## src/rtl/cc_digit_scanner.sv

```systemverilog
// N-digit time-multiplexed digit-select scanner with per-slot dead-time,
// run-time digit count, per-digit blank mask and selectable output polarity.
module cc_digit_scanner #(
  parameter int NUM_DIGITS     = 4,
  parameter int SEL_WIDTH      = 2,
  parameter int PRESCALE       = 50000,
  parameter int PRESCALE_WIDTH = 16,
  parameter int BLANK_CYCLES   = 500,
  parameter int ACTIVE_LOW     = 1
) (
  input  logic                  CC_DIGIT_SCANNER_CLOCK_50,
  input  logic                  CC_DIGIT_SCANNER_RESET_InHigh,
  input  logic                  CC_DIGIT_SCANNER_enable_In,
  input  logic [SEL_WIDTH:0]    CC_DIGIT_SCANNER_activeDigits_InBUS,
  input  logic [NUM_DIGITS-1:0] CC_DIGIT_SCANNER_blankMask_InBUS,
  output logic [NUM_DIGITS-1:0] CC_DIGIT_SCANNER_select_OutBUS,
  output logic [SEL_WIDTH-1:0]  CC_DIGIT_SCANNER_index_OutBUS,
  output logic                  CC_DIGIT_SCANNER_strobe_Out
);

  localparam int CW = SEL_WIDTH + 1;
  localparam bit C_NO_BLANK = (BLANK_CYCLES == 0);
  localparam logic [PRESCALE_WIDTH-1:0] C_SLOT_LAST  = PRESCALE_WIDTH'(PRESCALE - 1);
  localparam logic [PRESCALE_WIDTH-1:0] C_BLANK_LAST =
    PRESCALE_WIDTH'((BLANK_CYCLES > 0) ? (BLANK_CYCLES - 1) : 0);
  localparam logic [NUM_DIGITS-1:0] C_SEL_IDLE =
    (ACTIVE_LOW != 0) ? {NUM_DIGITS{1'b1}} : {NUM_DIGITS{1'b0}};

  typedef enum logic [1:0] {ST_IDLE, ST_BLANK, ST_DRIVE} state_t;

  state_t                    r_state;
  logic [PRESCALE_WIDTH-1:0] r_presc;
  logic [SEL_WIDTH-1:0]      r_index;
  logic                      r_strobe;
  logic [NUM_DIGITS-1:0]     r_select;

  logic [CW-1:0]         w_n_eff;
  logic [CW-1:0]         w_index_ext;
  logic                  w_last;
  logic [SEL_WIDTH-1:0]  w_index_next;
  logic                  w_cur_ok;
  logic                  w_next_ok;
  logic [NUM_DIGITS-1:0] w_hit_cur;
  logic [NUM_DIGITS-1:0] w_hit_next;
  logic [NUM_DIGITS-1:0] w_sel_cur;
  logic [NUM_DIGITS-1:0] w_sel_next;

  // Clamp the requested digit count into 1..NUM_DIGITS.
  assign w_n_eff = (CC_DIGIT_SCANNER_activeDigits_InBUS == '0) ? CW'(1) :
                   (CC_DIGIT_SCANNER_activeDigits_InBUS > CW'(NUM_DIGITS)) ? CW'(NUM_DIGITS) :
                   CC_DIGIT_SCANNER_activeDigits_InBUS;

  assign w_index_ext  = {1'b0, r_index};
  assign w_last       = (w_index_ext + CW'(1)) >= w_n_eff;
  assign w_index_next = w_last ? '0 : r_index + 1'b1;
  assign w_cur_ok     = w_index_ext < w_n_eff;
  assign w_next_ok    = {1'b0, w_index_next} < w_n_eff;

  // Active-high one-hot patterns for the current index and the index after slot end.
  for (genvar gi = 0; gi < NUM_DIGITS; gi++) begin : g_hit
    assign w_hit_cur[gi]  = w_cur_ok && (r_index == SEL_WIDTH'(gi)) &&
                            !CC_DIGIT_SCANNER_blankMask_InBUS[gi];
    assign w_hit_next[gi] = w_next_ok && (w_index_next == SEL_WIDTH'(gi)) &&
                            !CC_DIGIT_SCANNER_blankMask_InBUS[gi];
  end

  assign w_sel_cur  = (ACTIVE_LOW != 0) ? ~w_hit_cur  : w_hit_cur;
  assign w_sel_next = (ACTIVE_LOW != 0) ? ~w_hit_next : w_hit_next;

  always_ff @(posedge CC_DIGIT_SCANNER_CLOCK_50) begin
    if (CC_DIGIT_SCANNER_RESET_InHigh) begin
      r_state  <= ST_IDLE;
      r_presc  <= '0;
      r_index  <= '0;
      r_strobe <= 1'b0;
      r_select <= C_SEL_IDLE;
    end else begin
      r_strobe <= 1'b0;
      if (!CC_DIGIT_SCANNER_enable_In) begin
        // Disable wins over slot end: index is retained and no strobe is issued.
        r_state  <= ST_IDLE;
        r_presc  <= '0;
        r_select <= C_SEL_IDLE;
      end else begin
        case (r_state)
          ST_IDLE: begin
            r_presc <= '0;
            if (C_NO_BLANK) begin
              r_state  <= ST_DRIVE;
              r_select <= w_sel_cur;
            end else begin
              r_state  <= ST_BLANK;
              r_select <= C_SEL_IDLE;
            end
          end
          ST_BLANK: begin
            r_presc <= r_presc + 1'b1;
            if (r_presc == C_BLANK_LAST) begin
              r_state  <= ST_DRIVE;
              r_select <= w_sel_cur;
            end else begin
              r_select <= C_SEL_IDLE;
            end
          end
          ST_DRIVE: begin
            if (r_presc == C_SLOT_LAST) begin
              r_presc  <= '0;
              r_strobe <= 1'b1;
              r_index  <= w_index_next;
              if (C_NO_BLANK) begin
                r_state  <= ST_DRIVE;
                r_select <= w_sel_next;
              end else begin
                r_state  <= ST_BLANK;
                r_select <= C_SEL_IDLE;
              end
            end else begin
              r_presc  <= r_presc + 1'b1;
              r_select <= w_sel_cur;
            end
          end
          default: begin
            r_state  <= ST_IDLE;
            r_presc  <= '0;
            r_select <= C_SEL_IDLE;
          end
        endcase
      end
    end
  end

  assign CC_DIGIT_SCANNER_select_OutBUS = r_select;
  assign CC_DIGIT_SCANNER_index_OutBUS  = r_index;
  assign CC_DIGIT_SCANNER_strobe_Out    = r_strobe;

endmodule

```

## config.mk

```make
export PLATFORM = ihp-sg13g2
export DESIGN_NAME = cc_digit_scanner
export DESIGN_NICKNAME = d
export VERILOG_FILES = /design/src/rtl/cc_digit_scanner.sv
export SDC_FILE = /design/constraint.sdc
export NUM_CORES = 1
export LEC_CHECK = 0
export ABC_AREA = 1
export BUFFER_PORTS_ARGS = -buffer_cell sg13g2_buf_2
export CORE_MARGIN = 20
export CORE_UTILIZATION = 30
export DETAILED_ROUTE_END_ITERATION = 8
export HOLD_SLACK_MARGIN = 0.02
export PLACE_DENSITY_LB_ADDON = 0.25
export RECOVER_POWER = 50
export REMOVE_ABC_BUFFERS = 1
export SLEW_MARGIN = 20
export SYNTH_ARGS = -nofsm -noshare
export SYNTH_HDL_FRONTEND = slang
export SYNTH_SLANG_ARGS = --single-unit
```

## constraint.sdc

```tcl
create_clock -name CC_DIGIT_SCANNER_CLOCK_50 -period 1.41 [get_ports CC_DIGIT_SCANNER_CLOCK_50]
set_input_delay 0.423 -clock CC_DIGIT_SCANNER_CLOCK_50 [delete_from_list [all_inputs] [get_ports CC_DIGIT_SCANNER_CLOCK_50]]
set_output_delay 0.423 -clock CC_DIGIT_SCANNER_CLOCK_50 [all_outputs]
set_load 0.005 [all_outputs]
```

; After elaboration in Yosys (flattened, before gate mapping)
; Index checks and enable logic that the tools add are counted.
[totals]
in_bits = 10
word_cells = 54
regBits = 25
[classes]
muxes = 12
n_bitwise = 3
reduce_logical = 19
n_lt_le_gt_ge = 3
n_eq_ne = 9
n_addsub = 3
[ops]
columns = cell, count
row1 = $pmux 16 s2, 1
row2 = $add 16x1->16 const B, 1
row3 = $eq 16x16->1 const B, 1
row4 = $eq 16x9->1 const B, 1
row5 = $mux 16, 1
row6 = $logic_and 1x1->1, 8
row7 = $mux 4, 2
row8 = $pmux 4 s2, 1
row9 = $eq 2x2->1 const B, 3
row10 = $mux 2, 3
row11 = $mux 3, 2
row12 = $pmux 2 s3, 1
row13 = $eq 2x1->1 const B, 2
row14 = $logic_not 1->1, 4
row15 = $logic_not 2->1, 2
row16 = $ne 2x2->1 const B, 2
row17 = $not 4->4, 1
row18 = $add 2x1->3 const B, 1
row19 = $ge 3x3->1, 1
row20 = $gt 3x3->1 const B, 1
row21 = $logic_not 3->1, 1
row22 = $lt 2x3->1, 1
row23 = $reduce_and 3->1, 1
row24 = $reduce_or 3->1, 1
row25 = other kinds (5), 6

; Depth between registers and ports, before layout
[depth]
word_depth = 9
ltp_mapped = 10
depth_no_buf = 10

; Least setup slack after synthesis
; Ideal clock, no wire load.
[synth_timing]
path_kind = register to register
startpoint = reg r_presc[0]
endpoint = reg r_presc[15]
setup_time_ns = 0.125
path_slack_ns = 0.266
n_path_buf = 0
stages_incl_launch_ff = 9
period_less_slack_ns = 1.144
arrival_ns = 1.019
path_cell_list = dfrbpq_1 > nand2_2 > nor3_2 > nand4_1 > nor3_2 > nand2_2 > nor2b_2 > nand3_1 > a21oi_1
[synth_between]
elab_chain_cells = 3
[synth_lines]
columns = item, line
row1 = from (decl), 32  ; logic [PRESCALE_WIDTH-1:0] r_presc;
row2 = from (signal assigned), 97  ; r_presc <= r_presc + 1'b1;
row3 = from (signal assigned), 118  ; r_presc <= r_presc + 1'b1;
row4 = $add 16x1->16 or $eq 16x16->1 (tied branches), "97, 118, 106"
row5 = $mux 16, 106  ; if (r_presc == C_SLOT_LAST) begin
row6 = $pmux 16 s2 *, 85  ; case (r_state)
; Mark *: on every way between the ends. The rest lies on a longest branch, timed or not.
; A chain may end at the register's enable or synchronous reset.

; Worst setup path after layout
; Same ends and word-level chain as after synthesis.

==> impl_metrics.ini <==
[run_status]
run_status = completed

[grt]
grt_antenna_before_repair = 0
grt_pass1_vias = 1012
grt_start_max_net_pins = 9
grt_remaining_overflow = 0
grt_first_pass_wirelength_um = 5710
grtUsageTotal = 0.0331

[routing]
drc = 0
drt-initial-drc-count = 31
final_antenna_net_count = 0
wire_per_inst_um = 18.0
via_per_inst = 5.10
drt-total-wl_um = 3610
detailroute.via_count = 1020
dr.pass1.iters = 4

[timing]
final.period_utilization = 0.902
post-route-min-period_ns = 1.27
tightest_slew_ns = 0.267
number_of_setup_violations_in_the_final_report = 0
report.final.hold_viol_count = 0
report.final.slew_viol_count = 0
pins_over_their_fanout_limit = 0
worst_hold_slack_ns = 0.273
timing.final.ws_setup_ns = 0.139
maxClockFrequency_mhz = 787
worst_clock_skew_ns = 0.00849
timing.slew.headroom = 0.893

[critical_path]
critical-path-slowest-cell = sg13g2_dfrbpq_2
worst_r2r_path_depth = 9
timing.critical_path.from_type = flop
timing.critical_path.required_ns = 1.48
end_kind = flop
crit_path_cell_trace = nand2_2 -> nor3_2 -> nand4_1 -> buf_2 -> nor3_2 -> nand2_2 -> nor2b_2 -> nand3_1 -> a21oi_1
worst_r2r_endpoint = r_presc[15]
crit_path_max_incr_delay_ns = 0.21
rr_startpoint = r_presc[0]
critical_path.n_buffers_inverters = 1
worstSetupStartpoint = r_presc[0]
critical-path-top-delay-family = simple AND/OR/NAND/NOR gates
critical_path_peak_fanout = 4
arrival_ns = 1.34
timing_worst_setup_path_type = reg -> reg
cp.depth = 9
setup.reg_to_reg.worst_slack_ns = 0.14
capture_point_of_the_critical_path = r_presc[15]

[cts]
cts_root_buf = sg13g2_buf_4
clk_pin_slew_ns = 0.05
clk_path_buf_depth = 2
tritoncts = built
cts_hold_buffers = 0
cts.sinks = 25
insertion_delay_ns = 0.20
htreeDepth = 2
cts-buffers-inserted = 5

[synthesis]
count_of_warnings_emitted_by_yosys = 1
yosysTopAreaCell = sg13g2_dfrbpq_1
synthesis.area_sq_um = 2200
synth_seq_cells = 25
synth-seq-area-share = 0.556
synth_top_cell_area_share = 0.556
post_synth_top_flop = sg13g2_dfrbpq_1
post_synth_inst_count = 142
synth_area_per_cell_sq_um = 15.5
ys_top_cells_by_area = sg13g2_dfrbpq_1 56%, sg13g2_nor2_1 7.6%, sg13g2_nor3_1 5.8%
synth.distinct_cells = 21

[placement]
routabilityCongestion = 0.453
dp_slack_ns = 0.0948
dpl_cell_area_sq_um = 2550
hpwl_um = 2890
port_buffers = 16

[floorplanning]
placementRows = 21
x_dimension_of_the_die_um = 126
tap_cells = 0
start_util = 0.325
num_io_pins = 17
die_outline_area_sq_um = 15800
core_area_sq_um = 6780
die-height_um = 126

[finish]
fin_area_sq_um = 2680
areaGrowthSynthToFinish_pct = 21.8
post_route_cells_drive_above_1_share = 0.120
layout.nets = 209
post-route-util = 0.395
final.fill_count = 450
antenna_diode_count = 0

[flow_run]
max-cap-violations = 0

[hold_path]
min-delay-path-class = reg -> reg

[power_and_ir_drop]
irDropWorstVdd_uv = 6370
cellPowerDensity_nw_per_um2 = 474
power_leakage_uw = 0.260
## through the flow
stage | power [uW] | std cells | setup TNS [ns]
after floorplan | 974 | 164 | 0
after global placement | 986 | 186 | 0
after detailed placement | 986 | 186 | 0
after CTS | 1280 | 194 | 0
after global routing | 1300 | 200 | -0.00466
final | 1270 | 200 | 0
## repair_timing
| action | in CTS | in global routing |
|---|---|---|
| setup buffers | 0 | 6 |
| setup endpoints to repair | 0 | 4 |
| endpoints found under the hold margin | 0 | 0 |
| gates resized for setup | 0 | 6 |
## metal layers
| metal | GRT usage | wire, um | share of wire |
|---|---|---|---|
| Metal2 | 0.0872 | 2100 | 0.58 |
| Metal4 | 0 | 54 | 0.015 |
| Metal5 | 0 | 0 | 0 |
| Metal3 | 0.0497 | 1450 | 0.40 |
## worst reg2reg max path: stages (launching register included)
cell             delay (ns)
sg13g2_dfrbpq_2        0.21
sg13g2_nand2_2         0.07
sg13g2_nor3_2          0.14
sg13g2_nand4_1         0.16
sg13g2_buf_2           0.12
sg13g2_nor3_2          0.11
sg13g2_nand2_2         0.07
sg13g2_nor2b_2         0.09
sg13g2_nand3_1         0.10
sg13g2_a21oi_1         0.08
## where the power goes
part	total, uW	internal [uW]	switching [uW]
sequential	943	943	0.879
clock	295	138	157
combinational	31.2	10.8	20.4
## Yosys cell counts, types with 2 or more instances
cell and count:
sg13g2_dfrbpq_1 25, sg13g2_inv_1 23, sg13g2_nor2_1 23, sg13g2_nor3_1 14, sg13g2_nand2_1 12, sg13g2_a21oi_1 10, sg13g2_nand3_1 5, sg13g2_nand4_1 5
sg13g2_o21ai_1 4, sg13g2_xnor2_1 4, sg13g2_nor4_1 3, sg13g2_buf_1 2, sg13g2_nand2_2 2, sg13g2_nor2b_1 2, sg13g2_nor3_2 2
## cell type report
type	count	area [sq um]	area share
clock buffers	5	72.6	0.0271
clock inverters	3	16.3	0.00609
inverters	23	125	0.0467
multi-input cells	91	833	0.311
flip-flops and latches	25	1230	0.460
tie cells	25	181	0.0677
repair buffers	28	220	0.0819
## registers in the layout, summed over array words and instances, names as in the netlist
name and count:
CC_DIGIT_SCANNER_strobe_Out 1, r_presc 16, CC_DIGIT_SCANNER_select_OutBUS 4, CC_DIGIT_SCANNER_index_OutBUS 2
r_state 2
## logic make-up after synthesis
group | Yosys count | synth area share
XOR/XNOR | 4 | 0.0264
other | 1 | 0.00330
flip-flops | 25 | 0.556
buffers and inverters | 25 | 0.0635
AO/OA/AOI/OAI | 16 | 0.0684
AND/OR/NAND/NOR | 71 | 0.282
## cells in the final DEF (no fill, tap or decap)
cell	count
sg13g2_xnor2_1	4
sg13g2_buf_1	19
sg13g2_a21oi_1	10
sg13g2_nor3_1	14
sg13g2_buf_2	9
sg13g2_buf_4	5
sg13g2_inv_1	26
sg13g2_nand4_1	5
sg13g2_nand3_1	5
sg13g2_a22oi_1	1
sg13g2_o21ai_1	4
sg13g2_nand2_1	12
sg13g2_nor2b_1	2
sg13g2_tiehi	25
sg13g2_dfrbpq_2	4
sg13g2_nor2_1	22
sg13g2_dfrbpq_1	21
sg13g2_nor4_1	3
sg13g2_and2_1	1
sg13g2_nor3_2	2
sg13g2_and3_1	1
sg13g2_a21o_1	1
sg13g2_nor2b_2	1
sg13g2_nor2_2	1
sg13g2_nand2_2	2
## how the worst min path moves through the flow
stage / start / endpoint / slack [ns] / cells after the start
finish: r_presc[0] / r_presc[0] / 0.27 / 1
global placement: r_presc[0] / r_presc[0] / 0.28 / 1
global route: r_presc[0] / r_presc[0] / 0.28 / 1
detailed placement: r_presc[0] / r_presc[0] / 0.28 / 1
CTS: r_presc[0] / r_presc[0] / 0.30 / 1
floorplan: r_presc[0] / r_presc[0] / 0.26 / 1
No activity file was read; power rests on OpenSTA's default activity.
